## config.mk

```make
export PLATFORM = ihp-sg13g2
export DESIGN_NAME = score_bcd_accumulator
export DESIGN_NICKNAME = d
export VERILOG_FILES = /design/src/rtl/score_bcd_accumulator.sv
export SDC_FILE = /design/constraint.sdc
export NUM_CORES = 1
export LEC_CHECK = 0
export ABC_AREA = 1
export BUFFER_PORTS_ARGS = -buffer_cell sg13g2_buf_2
export CORE_MARGIN = 30
export CORE_UTILIZATION = 60
export DETAILED_ROUTE_END_ITERATION = 8
export PLACE_DENSITY_LB_ADDON = 0.25
export SKIP_CTS_REPAIR_TIMING = 1
export SYNTH_ARGS = -nofsm -noshare
export SYNTH_HDL_FRONTEND = slang
export SYNTH_SLANG_ARGS = --single-unit
```

## constraint.sdc

```tcl
create_clock -name clk -period 2.3 [get_ports clk]
set_clock_uncertainty 0.2 [all_clocks]
set_input_delay 0.23 -clock clk [delete_from_list [all_inputs] [get_ports clk]]
set_output_delay 0.23 -clock clk [all_outputs]
set_load 0.05 [all_outputs]
```

## src/rtl/score_bcd_accumulator.sv

```systemverilog
// Three-digit BCD score accumulator: one digit per cycle with ripple carry, plus a one-entry pending request buffer.
// Optional macro SCORE_SATURATE_EN: saturate at 999 with a sticky score_max flag (default build wraps modulo 1000).
module score_bcd_accumulator (
    input  logic       clk,
    input  logic       rst_n,
    input  logic       clear,
    input  logic       hit,
    input  logic [3:0] points,
    output logic [3:0] bcd1,
    output logic [3:0] bcd2,
    output logic [3:0] bcd3,
    output logic       busy,
    output logic       drop,
    output logic       score_max
);

    localparam int unsigned DW = 4;

    typedef enum logic [1:0] {IDLE, ONES, TENS, HUNS} state_t;

    state_t        state_q, state_d;
    logic [DW-1:0] op_q, op_d;
    logic [DW-1:0] ones_q, ones_d;
    logic [DW-1:0] tens_q, tens_d;
    logic          carry_q, carry_d;
    logic [DW-1:0] pend_q, pend_d;
    logic          pend_vld_q, pend_vld_d;
    logic [DW-1:0] bcd1_q, bcd1_d;
    logic [DW-1:0] bcd2_q, bcd2_d;
    logic [DW-1:0] bcd3_q, bcd3_d;
    logic          busy_q, busy_d;
    logic          drop_q, drop_d;
    logic          max_q, max_d;
    logic [DW-1:0] hit_pts;
    logic [DW:0]   add_r;

    // One decimal digit add; returns {carry_out, digit}.
    function automatic logic [DW:0] bcd_add(input logic [DW-1:0] a, input logic [DW-1:0] b,
                                            input logic cin);
        logic [DW:0] s;
        s = {1'b0, a} + {1'b0, b} + {{DW{1'b0}}, cin};
        if (s > 5'd9) bcd_add = {1'b1, DW'(s - 5'd10)};
        else          bcd_add = {1'b0, s[DW-1:0]};
    endfunction

    assign hit_pts = (points > 4'd9) ? 4'd9 : points;

    always_ff @(posedge clk or negedge rst_n) begin
        if (!rst_n) begin
            state_q    <= IDLE;
            op_q       <= '0;
            ones_q     <= '0;
            tens_q     <= '0;
            carry_q    <= 1'b0;
            pend_q     <= '0;
            pend_vld_q <= 1'b0;
            bcd1_q     <= '0;
            bcd2_q     <= '0;
            bcd3_q     <= '0;
            busy_q     <= 1'b0;
            drop_q     <= 1'b0;
            max_q      <= 1'b0;
        end else begin
            state_q    <= state_d;
            op_q       <= op_d;
            ones_q     <= ones_d;
            tens_q     <= tens_d;
            carry_q    <= carry_d;
            pend_q     <= pend_d;
            pend_vld_q <= pend_vld_d;
            bcd1_q     <= bcd1_d;
            bcd2_q     <= bcd2_d;
            bcd3_q     <= bcd3_d;
            busy_q     <= busy_d;
            drop_q     <= drop_d;
            max_q      <= max_d;
        end
    end

    always_comb begin
        state_d    = state_q;
        op_d       = op_q;
        ones_d     = ones_q;
        tens_d     = tens_q;
        carry_d    = carry_q;
        pend_d     = pend_q;
        pend_vld_d = pend_vld_q;
        bcd1_d     = bcd1_q;
        bcd2_d     = bcd2_q;
        bcd3_d     = bcd3_q;
        drop_d     = 1'b0;
        add_r      = '0;
`ifdef SCORE_SATURATE_EN
        max_d      = max_q;
`else
        max_d      = 1'b0;
`endif

        if (clear) begin
            state_d    = IDLE;
            bcd1_d     = '0;
            bcd2_d     = '0;
            bcd3_d     = '0;
            pend_vld_d = 1'b0;
            max_d      = 1'b0;
        end else begin
            // Requests arriving mid-addition go to the buffer, or are dropped if it is full.
            if (hit && (state_q == ONES || state_q == TENS)) begin
                if (!pend_vld_q) begin
                    pend_vld_d = 1'b1;
                    pend_d     = hit_pts;
                end else begin
                    drop_d = 1'b1;
                end
            end

            case (state_q)
                IDLE: begin
                    if (hit) begin
                        op_d    = hit_pts;
                        state_d = ONES;
                    end
                end
                ONES: begin
                    add_r   = bcd_add(bcd3_q, op_q, 1'b0);
                    ones_d  = add_r[DW-1:0];
                    carry_d = add_r[DW];
                    state_d = TENS;
                end
                TENS: begin
                    add_r   = bcd_add(bcd2_q, '0, carry_q);
                    tens_d  = add_r[DW-1:0];
                    carry_d = add_r[DW];
                    state_d = HUNS;
                end
                HUNS: begin
                    add_r = bcd_add(bcd1_q, '0, carry_q);
`ifdef SCORE_SATURATE_EN
                    if (add_r[DW]) begin
                        bcd1_d = 4'd9;
                        bcd2_d = 4'd9;
                        bcd3_d = 4'd9;
                    end else begin
                        bcd1_d = add_r[DW-1:0];
                        bcd2_d = tens_q;
                        bcd3_d = ones_q;
                    end
`else
                    bcd1_d = add_r[DW-1:0];
                    bcd2_d = tens_q;
                    bcd3_d = ones_q;
`endif
                    if (add_r[DW]) max_d = 1'b1;
                    // Chain straight into the next addition so the buffer never lingers in IDLE.
                    if (pend_vld_q) begin
                        op_d       = pend_q;
                        state_d    = ONES;
                        pend_vld_d = hit;
                        if (hit) pend_d = hit_pts;
                    end else if (hit) begin
                        op_d    = hit_pts;
                        state_d = ONES;
                    end else begin
                        state_d = IDLE;
                    end
                end
                default: state_d = IDLE;
            endcase
        end

        busy_d = (state_d != IDLE);
    end

    assign bcd1      = bcd1_q;
    assign bcd2      = bcd2_q;
    assign bcd3      = bcd3_q;
    assign busy      = busy_q;
    assign drop      = drop_q;
    assign score_max = max_q;

endmodule

```

# Word level (Yosys, flattened, before mapping)
# Index checks and enable logic that the tools add are counted.
totals:
  mem_bits_ro: 0
  wordCells: 74
  latchBits: 0
  mem_bits_rw: 0
  mem_count: 0
  register_bits: 35
op_classes:
  n_mul: 0
  reduce_logical: 11
  mux: 36
  order_cmp: 4
  add_sub_neg: 6
  n_shift: 0
  bitwise_logic: 1
  div_mod_pow: 0
  n_eq_ne: 3
op_table:
  columns: ["cell", "n"]
  rows:
  - ["$mux W4", 14]
  - ["$mux W5", 5]
  - ["$gt A5 B4 Y1 const B", 3]
  - ["$mux W1", 12]
  - ["$sub A4 B4 Y4 const B", 3]
  - ["$add A4 B1 Y5", 2]
  - ["$pmux W2 S4", 1]
  - ["$pmux W4 S2", 1]
  - ["$reduce_and A2 Y1", 4]
  - ["$reduce_bool A2 Y1", 4]
  - ["$add A4 B4 Y5", 1]
  - ["$eq A2 B2 Y1 const B", 2]
  - ["$gt A4 B4 Y1 const B", 1]
  - ["$mux W2", 2]
  - ["$eq A2 B1 Y1 const B", 1]
  - ["$logic_not A2 Y1", 1]
  - ["$pmux W1 S2", 1]
  - ["$logic_and A1 B1 Y1", 1]
  - ["$logic_or A1 B1 Y1", 1]
  - ["$not A1 Y1", 1]

# Longest topological paths before layout
# Gate-level depths: netlist (run 1).
logic_depth:
  ltp_word: 8
  ltp_mapped: 12
  ltp_nobuf: 12

# Worst setup path after synthesis (run 1)
# No wires, ideal clock.
synth_timing:
  path_type: "reg-to-reg"
  startpoint: "register bcd3_q[0] (netlist: bcd3[0])"
  endpoint: "register ones_q[1]"
  path_stages_with_launch: 13
  setup_time_ns: 0.116
  path_slack_ns: 0.919
  t_arrival_ns: 1.064
  required_time_ns: 1.984
  cell_sequence: "dfrbpq_1 > nand2_2 > o21ai_1 > nand2_1 > nand2_1 > nand2_1 > nand2_2 > nand2_2 > nand2_2 > nand2_2 > nand2_2 > nand2_2 > nand2_2"
synth_between:
  elab_chain_cells: 3
  word_cells_on_any_way: 4
  cone_classes: "add/sub (2); order compare (1); mux (1)"
synth_lines:
  columns: ["element", "line", "text"]
  rows:
  - ["from (decl)", "30", "logic [DW-1:0] bcd3_q, bcd3_d;"]
  - ["from (signal assigned)", "59", "bcd3_q <= '0;"]
  - ["from (signal assigned)", "73", "bcd3_q <= bcd3_d;"]
  - ["$add A4 B4 Y5 *", "41", "s = {1'b0, a} + {1'b0, b} + {{DW{1'b0}}, cin};"]
  - ["$sub A4 B4 Y4 / $gt A5 B4 Y1 (equally long branches)", "42", "if (s > 5'd9) bcd_add = {1'b1, DW'(s - 5'd10)};"]
  - ["$mux W5 *", "42", null]
  - ["to (signal assigned)", "66", "ones_q <= ones_d;"]
  - ["to (decl)", "23", "logic [DW-1:0] ones_q, ones_d;"]
# Every way passes the cells marked *; elsewhere a longest branch is shown, timed or not.
# A chain may end at the register's enable or synchronous reset.

# Worst setup path after layout (run 1)
layout_timing:
  startpoint: "input port clear"
  endpoint: "register bcd1_q[3] (netlist: bcd1[3])"
layout_between:
  elab_chain_cells: 1
  word_cells_on_any_way: 2
  cone_classes: "mux (1); reduce/logical (1)"
layout_lines:
  columns: ["element", "line", "text"]
  rows:
  - ["from (decl)", "6", "input logic clear,"]
  - ["$mux W4 / $reduce_bool A2 Y1 (equally long branches)", null, null]
  - ["to (signal assigned)", "57", "bcd1_q <= '0;"]
  - ["to (signal assigned)", "71", "bcd1_q <= bcd1_d;"]
  - ["to (decl)", "28", "logic [DW-1:0] bcd1_q, bcd1_d;"]
# Several ways; a longest one is shown, not always the timed one.

==> flow_summary.yaml, run 1 <==
run_status:
  outcome: "complete, no violations"
cells_and_area:
  antenna_cells: 0
  syn2layout_area_growth_pct: 13.3
  final_net_count: 283
  drive_above_1_share: 0.173
  final_cells: 278
grt:
  grt_use_total: 0.0410
  first_global_vias: 1475
  grt_pass1_wl_um: 8190
  antenna_found_initial: 0
  grt_start_max_net_pins: 9
  grt_overflow_total: 0
min_path:
  hold_path.class: "in2reg"
  hp-start: "points[1]"
  hold_path_depth: 3
  hold_path_end: "pend_q[1]$_DFFE_PN0N_"
placed_design:
  globalplace.congestion: 0.473
  place_ws_ps: 969
  dpl.cell_count: 261
  numPortBuffers: 22
  dp_hpwl_um: 4170
synthesis:
  synthXorXnorAreaFrac: 0.0218
  syn_area_um2: 3330
  syn_avg_cell_area_um2: 14.2
  synth_common_cells: "inv_1, dfrbpq_1, nand2_1, o21ai_1, nor2_1"
  synth_top_area_share: 0.515
  yosys.cell_count.top_type: "inv_1"
  yosys.area_share.simple: 0.240
  yosysWarnings: 1
  synthesis.nets: 242
  synth.ff_latch_count: 35
  yosysUniqueCellTypes: 23
  synth_area_leader_cell: "dfrbpq_1"
  netlist_instances: 234
  synthTopCellsByArea: "dfrbpq_1, o21ai_1, nand2_1"
  synth_comb_area_leader: "simple AND/OR/NAND/NOR gates"
  synth_ff_type: "dfrbpq_1"
  synthMuxAreaShare: 0.00545
  seq_area_frac_synth: 0.515
  synth_compound_area_frac: 0.130
worst_setup_path:
  rrSetupSlack_ps: 920
  r2r_cells: 8
  path_class: "in2reg"
  arrival_ps: 1300
  r2r-start: "state_q[1]$_DFF_PN0_"
  endpoint_kind: "register"
  rr_endpoint: "pend_q[1]$_DFFE_PN0N_"
  required_ps: 2190
  critPathMaxFanout: 7
  startpoint_type: "primary input"
power:
  leakagePower_nw: 115
  peakVddDrop_uv: 3140
  power_frac_clock: 0.193
  swShare: 0.201
  intPower_mw: 1.19
  p_seq_frac: 0.672
  powerDensity_nw_per_um2: 396
  p_comb_frac: 0.135
  p_switching_mw: 0.300
timing:
  fin_ws_ps: 890
  hold_violations: 0
  tightestPinTransition_ps: 352
  tns_ps: 0
  setup_viol: 0
  drv_fanout: 0
  drv_slew: 0
  min_period_ps: 1410
  hold_ws_ps: 9.23
  period_share: 0.613
  max_freq_mhz: 709
  slew-limit-headroom: 0.860
  grt_setup_unrepaired: "false"
die:
  initial_core_util: 0.627
  io_pins: 23
  coreArea_um2: 5310
  die_h_um: 134
  rows: 19
  dieArea_um2: 18100
  tapCellCount: 0
  dieWidth_um: 134
clock_network:
  clkTransAtPathRegs_ps: 40
  clockBufferDepth: 2
  cts_sinks: 35
  cts_tree: "built"
  insertion_delay_ps: 220
  cts_made_buffers: 9
  ctsRootBufferMaster: "buf_4"
  htreeDepth: 3
route:
  drc_errors: 0
  drtPass1Iterations: 4
  first_iter_violations: 87
  avgRoutedWirePerCell_um: 18.7
  totalWireLength_um: 5190
  ant_nets: 0
  viasPerCell: 5.45
  vias: 1515
job:
  max_cap_violations: 0
placed cells by master (no fill, tap or decap), types with 2 or more instances in the layout:
cell type / n
o21ai_1: 30
buf_4: 9
a22oi_1: 5
nor2_2: 2
nand2_2: 11
a21oi_1: 7
dfrbpq_1: 35
dlygate4sd3_1: 3
nand2b_1: 4
nor2_1: 22
xnor2_1: 4
nand2_1: 35
inv_1: 51
buf_2: 22
nand3_1: 18
buf_1: 7
inv_2: 2
nor3_1: 3
sequential cells by signal, summed over array words and instances, names as in the netlist, 2 cells and up:
signal   flops
ones_q       4
op_q         4
bcd3         4
tens_q       4
pend_q       4
bcd2         4
state_q      2
bcd1         4
layer usage:
metal / vias to the layer above / GRT usage / wire length, µm
Metal3: 16 / 0.0645 / 2270
Metal4: 0 / 0 / 55
Metal1: 855 / - / -
Metal5: - / 0 / 0
Metal2: 644 / 0.104 / 2860
power groups by stage:
stage          Combinational (mW)  Sequential, mW  Clock (mW)
3_5_place_dp                0.197            1.01           0
4_1_cts                     0.198            1.00       0.296
5_1_grt                     0.226            1.01       0.320
3_3_place_gp                0.194            1.01           0
6_report                    0.201            1.00       0.288
2_1_floorplan               0.139            1.01           0
metrics by stage:
| step | utilization | area [µm²] | total power, mW |
|---|---|---|---|
| floorplan | - | 3330 | 1.15 |
| global placement | 0.671 | 3560 | 1.21 |
| detailed placement | 0.671 | 3560 | 1.21 |
| CTS | 0.701 | 3720 | 1.50 |
| global route | 0.710 | 3770 | 1.56 |
| finish | 0.710 | 3770 | 1.49 |
worst max-delay path by stage:
stage / endpoint / startpoint / cells past startpoint
floorplan: ones_q[1]$_DFFE_PN0P_ / bcd3[0]$_DFFE_PN0P_ / 12
global placement: pend_q[2]$_DFFE_PN0N_ / state_q[1]$_DFF_PN0_ / 8
detailed placement: pend_q[1]$_DFFE_PN0N_ / state_q[1]$_DFF_PN0_ / 8
CTS: pend_q[1]$_DFFE_PN0N_ / state_q[1]$_DFF_PN0_ / 8
global route: pend_q[1]$_DFFE_PN0N_ / state_q[1]$_DFF_PN0_ / 8
finish: bcd1[3]$_DFFE_PN0P_ / clear / 6
cell families after synthesis:
group | count (synthesis)
flip-flops | 35
XOR/XNOR | 5
AND/OR/NAND/NOR | 97
buffers and inverters | 51
AO/OA/AOI/OAI | 45
multiplexers | 1
area by class of cell:
type                            instances  area, µm²
Multi-Input combinational cell        148       1320
Inverter                               49        276
Clock inverter                          5       27.2
Timing Repair Buffer                   32        299
Clock buffer                            9        131
Sequential cell                        35       1710
Fill cell                             259       1540
critical path, cell delays in order:
cell and delay (ps):
dlygate4sd3_1 360, buf_2 110, nor2_1 190, buf_1 210, o21ai_1 100, o21ai_1 100
No activity file was read; power rests on OpenSTA's default activity.
==> run 2, diff against run 1 <==
CORE_UTILIZATION = 57   (was 60)
clock period = 1.4 ns   (was 2.3 ns; I/O delays follow)
==> run 2 against run 1 <==
Net effect: total power grew 67%; highest routed layer unchanged; clock power grew 69%; hold slack gained 82 ps; sequential cell count is the same.
==> flow_summary.yaml, run 2 (synthesis results as in run 1) <==
run_status:
  outcome: "complete, no violations"
route:
  viasPerCell: 5.40
  vias: 1582
  first_iter_violations: 84
  drc_errors: 0
  drtPass1Iterations: 4
  avgRoutedWirePerCell_um: 19.7
  totalWireLength_um: 5760
  ant_nets: 0
grt:
  first_global_vias: 1484
  grt_use_total: 0.0441
  grt_pass1_wl_um: 8700
  grt_overflow_total: 0
  antenna_found_initial: 0
  grt_start_max_net_pins: 9
placed_design:
  globalplace.congestion: 0.482
  dp_hpwl_um: 4390
  dpl.cell_count: 267
  numPortBuffers: 22
worst_setup_path:
  worst_path_max_delay_cell: "dlygate4sd3_1"
  startpoint_type: "register"
  slowest_delay_ps: 400
  path_buf_inv: 3
  arrival_ps: 1230
  cp_cell_sequence: "nand2_2 -> inv_2 -> nor2_1 -> inv_1 -> a221oi_1 -> dlygate4sd3_1"
  required_ps: 1310
  endpoint_kind: "register"
  critPathMaxFanout: 6
  critPathTopFamily: "buffers and inverters"
  path_class: "reg2reg"
power:
  peakVddDrop_uv: 31700
  power_mw: 2.49
  powerDensity_nw_per_um2: 632
  leakagePower_nw: 136
timing:
  grt_setup_unrepaired: "false"
  hold_ws_ps: 91.3
  period_share: 0.942
  drv_slew: 0
  setup_viol: 0
  hold_violations: 0
  drv_fanout: 0
  tns_ps: 0
  min_period_ps: 1320
  slew-limit-headroom: 0.909
  max_freq_mhz: 758
  tightestPinTransition_ps: 229
cells_and_area:
  antenna_cells: 0
  final_common_cell: "inv_1"
  drive_above_1_share: 0.167
  final.fill_count: 281
  final_net_count: 298
  final_cells: 293
  fin_util: 0.686
  final_cell_mix: "inv_1, nand2_1, dfrbpq_1, o21ai_1"
  syn2layout_area_growth_pct: 18.3
die:
  coreArea_um2: 5730
  dieArea_um2: 18600
  rows: 20
  die_h_um: 136
  dieWidth_um: 136
  initial_core_util: 0.580
  tapCellCount: 0
  io_pins: 23
clock_network:
  htreeDepth: 3
  clockBufferDepth: 2
  cts_made_buffers: 9
  insertion_delay_ps: 220
  cts_sinks: 35
  cts_tree: "built"
  clkTransAtPathRegs_ps: 40
  ctsRootBufferMaster: "buf_4"
job:
  max_cap_violations: 0
min_path:
  hold_path.class: "reg2reg"
==> run 2: cell types whose count changed in the layout (fill, tap and decap cells not counted) <==
cell and delta:
dfrbpq_1 -1, dfrbpq_2 +1, dlygate4sd3_1 +6, buf_1 +9
==> run 2: where the power goes <==
group / total, mW / internal, mW / switching (mW)
Combinational: 0.352 / 0.145 / 0.207
Sequential: 1.65 / 1.58 / 0.0672
Clock: 0.487 / 0.246 / 0.241
Total: 2.49 / 1.97 / 0.515
==> run 2: worst reg2reg max path: stages, from the launching register on <==
cell and delay (ps):
dfrbpq_2 220, nand2_2 80, inv_2 50, nor2_1 80, inv_1 60, a221oi_1 130, dlygate4sd3_1 400
==> run 2: final cells by class <==
cell class              count  area (µm²)  area share
clock buffers               9         131      0.0332
inverters                  49         276      0.0701
flip-flops and latches     35        1720       0.436
clock inverters             5        27.2     0.00692
multi-input cells         148        1320       0.336
repair buffers             47         463       0.118
==> run 2: metrics by stage <==
stage	setup WS, ps	instance area, µm²
2_1_floorplan	19.4	3330
4_1_cts	83.2	3760
3_5_place_dp	97.1	3610
5_1_grt	0.504	3940
3_3_place_gp	125	3610
6_report	81.2	3940
==> run 2: routing by layer <==
| metal | routed length [µm] | track usage | vias to the layer above | share of wire |
|---|---|---|---|---|
| Metal5 | 0 | 0 | - | 0 |
| Metal4 | 118 | 0 | 0 | 0.020 |
| Metal1 | - | - | 884 | - |
| Metal3 | 2420 | 0.0652 | 26 | 0.42 |
| Metal2 | 3230 | 0.118 | 672 | 0.56 |
==> run 2: path summary, 6_finish.rpt <==
path	cells after the start	end	slack (ps)	startpoint
worst max-delay path	6	pend_vld_q$_DFF_PN0_	80	state_q[1]$_DFF_PN0_
worst min-delay path	2	bcd3[3]$_DFFE_PN0P_	90	ones_q[3]$_DFFE_PN0P_
worst max register to register	6	pend_vld_q$_DFF_PN0_	80	state_q[1]$_DFF_PN0_
worst min register to register	2	bcd3[3]$_DFFE_PN0P_	90	ones_q[3]$_DFFE_PN0P_
max in group asynchronous	3	ones_q[2]$_DFFE_PN0P_	400	rst_n
min in group asynchronous	2	ones_q[3]$_DFFE_PN0P_	320	rst_n
==> run 3, diff against run 2 <==
CORE_UTILIZATION = 60   (was 57)
clock period = 1.59 ns   (was 1.4 ns; I/O delays follow)
==> run 3 against run 2 <==
Net effect: global-route usage shrank 0.068 points; hold slack lost 73 ps; highest routed layer unchanged; total power shrank 12%; combinational power shrank 15%; critical path type unchanged; sequential share of layout area grew 0.92 points; cell count shrank 3.1%; sequential power shrank 12%; die area shrank 2.8%; clock-buffer cell count is the same; core utilization grew 3.9 points; fmax shrank 4.3%.
==> flow_summary.yaml, run 3 (synthesis results as in run 1) <==
timing:
  drv_slew: 0
  drv_fanout: 0
  min_period_ps: 1380
  period_share: 0.867
  tightestPinTransition_ps: 285
  setup_viol: 0
  slew-limit-headroom: 0.886
  max_freq_mhz: 725
  tns_ps: 0
  hold_violations: 0
  grt_setup_unrepaired: "false"
placed_design:
  dp_hpwl_um: 4280
  globalplace.congestion: 0.473
  numPortBuffers: 22
min_path:
  hp-start: "points[0]"
  hold_path_depth: 3
  hold_path.class: "in2reg"
  hold_path_end: "pend_q[0]$_DFFE_PN0N_"
clock_network:
  cts_sinks: 35
  clockBufferDepth: 2
  insertion_delay_ps: 220
  ctsRootBufferMaster: "buf_4"
  clkTransAtPathRegs_ps: 40
  htreeDepth: 3
  cts_tree: "built"
  cts_made_buffers: 9
die:
  io_pins: 23
  initial_core_util: 0.627
  coreArea_um2: 5310
  tapCellCount: 0
  die_h_um: 134
  rows: 19
  dieWidth_um: 134
  dieArea_um2: 18100
worst_setup_path:
  worst_path_max_delay_cell: "dlygate4sd3_1"
  endpoint_kind: "register"
  startpoint_type: "register"
  required_ps: 1470
  path_class: "reg2reg"
  cp_cell_sequence: "nand2_2 -> nor2_2 -> inv_4 -> nand3_1 -> dlygate4sd3_1 -> a22oi_1"
  critPathMaxFanout: 6
  slowest_delay_ps: 370
  r2r-start: "state_q[1]$_DFF_PN0_"
  arrival_ps: 1260
  r2r_cells: 6
  rrSetupSlack_ps: 210
  rr_endpoint: "op_q[3]$_DFFE_PN0P_"
route:
  first_iter_violations: 57
  avgRoutedWirePerCell_um: 19.5
  drtPass1Iterations: 4
  drc_errors: 0
  viasPerCell: 5.58
  vias: 1584
  ant_nets: 0
  totalWireLength_um: 5540
cells_and_area:
  fin_util: 0.725
  antenna_cells: 0
  drive_above_1_share: 0.169
  final_common_cell: "inv_1"
  syn2layout_area_growth_pct: 15.7
  final_net_count: 289
  final_cell_mix: "inv_1, nand2_1, dfrbpq_1, o21ai_1"
  final.fill_count: 253
grt:
  grt_overflow_total: 0
  grt_pass1_wl_um: 8830
  antenna_found_initial: 0
  first_global_vias: 1535
  grt_use_total: 0.0434
  grt_start_max_net_pins: 9
power:
  leakagePower_nw: 112
  powerDensity_nw_per_um2: 566
  peakVddDrop_uv: 4720
run_status:
  outcome: "complete, no violations"
job:
  max_cap_violations: 0
==> run 3: area by class of cell <==
class                           count  area, µm²  area share
Sequential cell                    35       1710       0.445
Multi-Input combinational cell    148       1320       0.344
Timing Repair Buffer               38        379      0.0985
Inverter                           49        276      0.0716
Clock buffer                        9        131      0.0339
Clock inverter                      5       27.2     0.00707
==> run 3: report_power, final <==
| group | switching (mW) | internal (mW) | total [mW] |
|---|---|---|---|
| Clock | 0.211 | 0.217 | 0.428 |
| Combinational | 0.177 | 0.123 | 0.300 |
| Sequential | 0.0578 | 1.39 | 1.45 |
| Total | 0.446 | 1.73 | 2.18 |
==> run 3: stage by stage <==
step / std cells / setup slack [ps] / power (mW) / area [µm²] / hold WS (ps)
2_1_floorplan: 234 / 209 / 1.67 / 3330 / 14.8
4_1_cts: 277 / 255 / 2.18 / 3740 / -79.1
6_report: 284 / 211 / 2.18 / 3850 / 18.3
5_1_grt: 284 / 140 / 2.27 / 3850 / 20.5
3_3_place_gp: 263 / 300 / 1.75 / 3580 / 77.1
3_5_place_dp: 263 / 278 / 1.75 / 3580 / 77.7
==> run 3: how the worst max path moves through the flow <==
stage	start	depth (start not counted)	slack [ps]	end
2_1_floorplan	bcd3[0]$_DFFE_PN0P_	12	210	ones_q[1]$_DFFE_PN0P_
3_3_place_gp	state_q[1]$_DFF_PN0_	8	300	pend_q[2]$_DFFE_PN0N_
3_5_place_dp	state_q[1]$_DFF_PN0_	8	280	pend_q[1]$_DFFE_PN0N_
4_1_cts	state_q[1]$_DFF_PN0_	8	250	pend_q[1]$_DFFE_PN0N_
5_1_grt	state_q[1]$_DFF_PN0_	8	140	pend_q[1]$_DFFE_PN0N_
6_report	state_q[1]$_DFF_PN0_	6	210	op_q[3]$_DFFE_PN0P_
==> run 3: critical path, delay by kind of cell (launching register included) <==
kind / cells / cell delay, ps
buffers and inverters: 2 / 430
AND/OR/NAND/NOR: 3 / 320
AO/OA/AOI/OAI: 1 / 60
flip-flops: 1 / 240
==> run 3: routing by layer <==
| layer | global-route usage | vias up | wire length [µm] |
|---|---|---|---|
| Metal5 | 0 | - | 0 |
| Metal4 | 0 | 0 | 108 |
| Metal3 | 0.0702 | 18 | 2450 |
| Metal2 | 0.108 | 704 | 2980 |
| Metal1 | - | 862 | - |
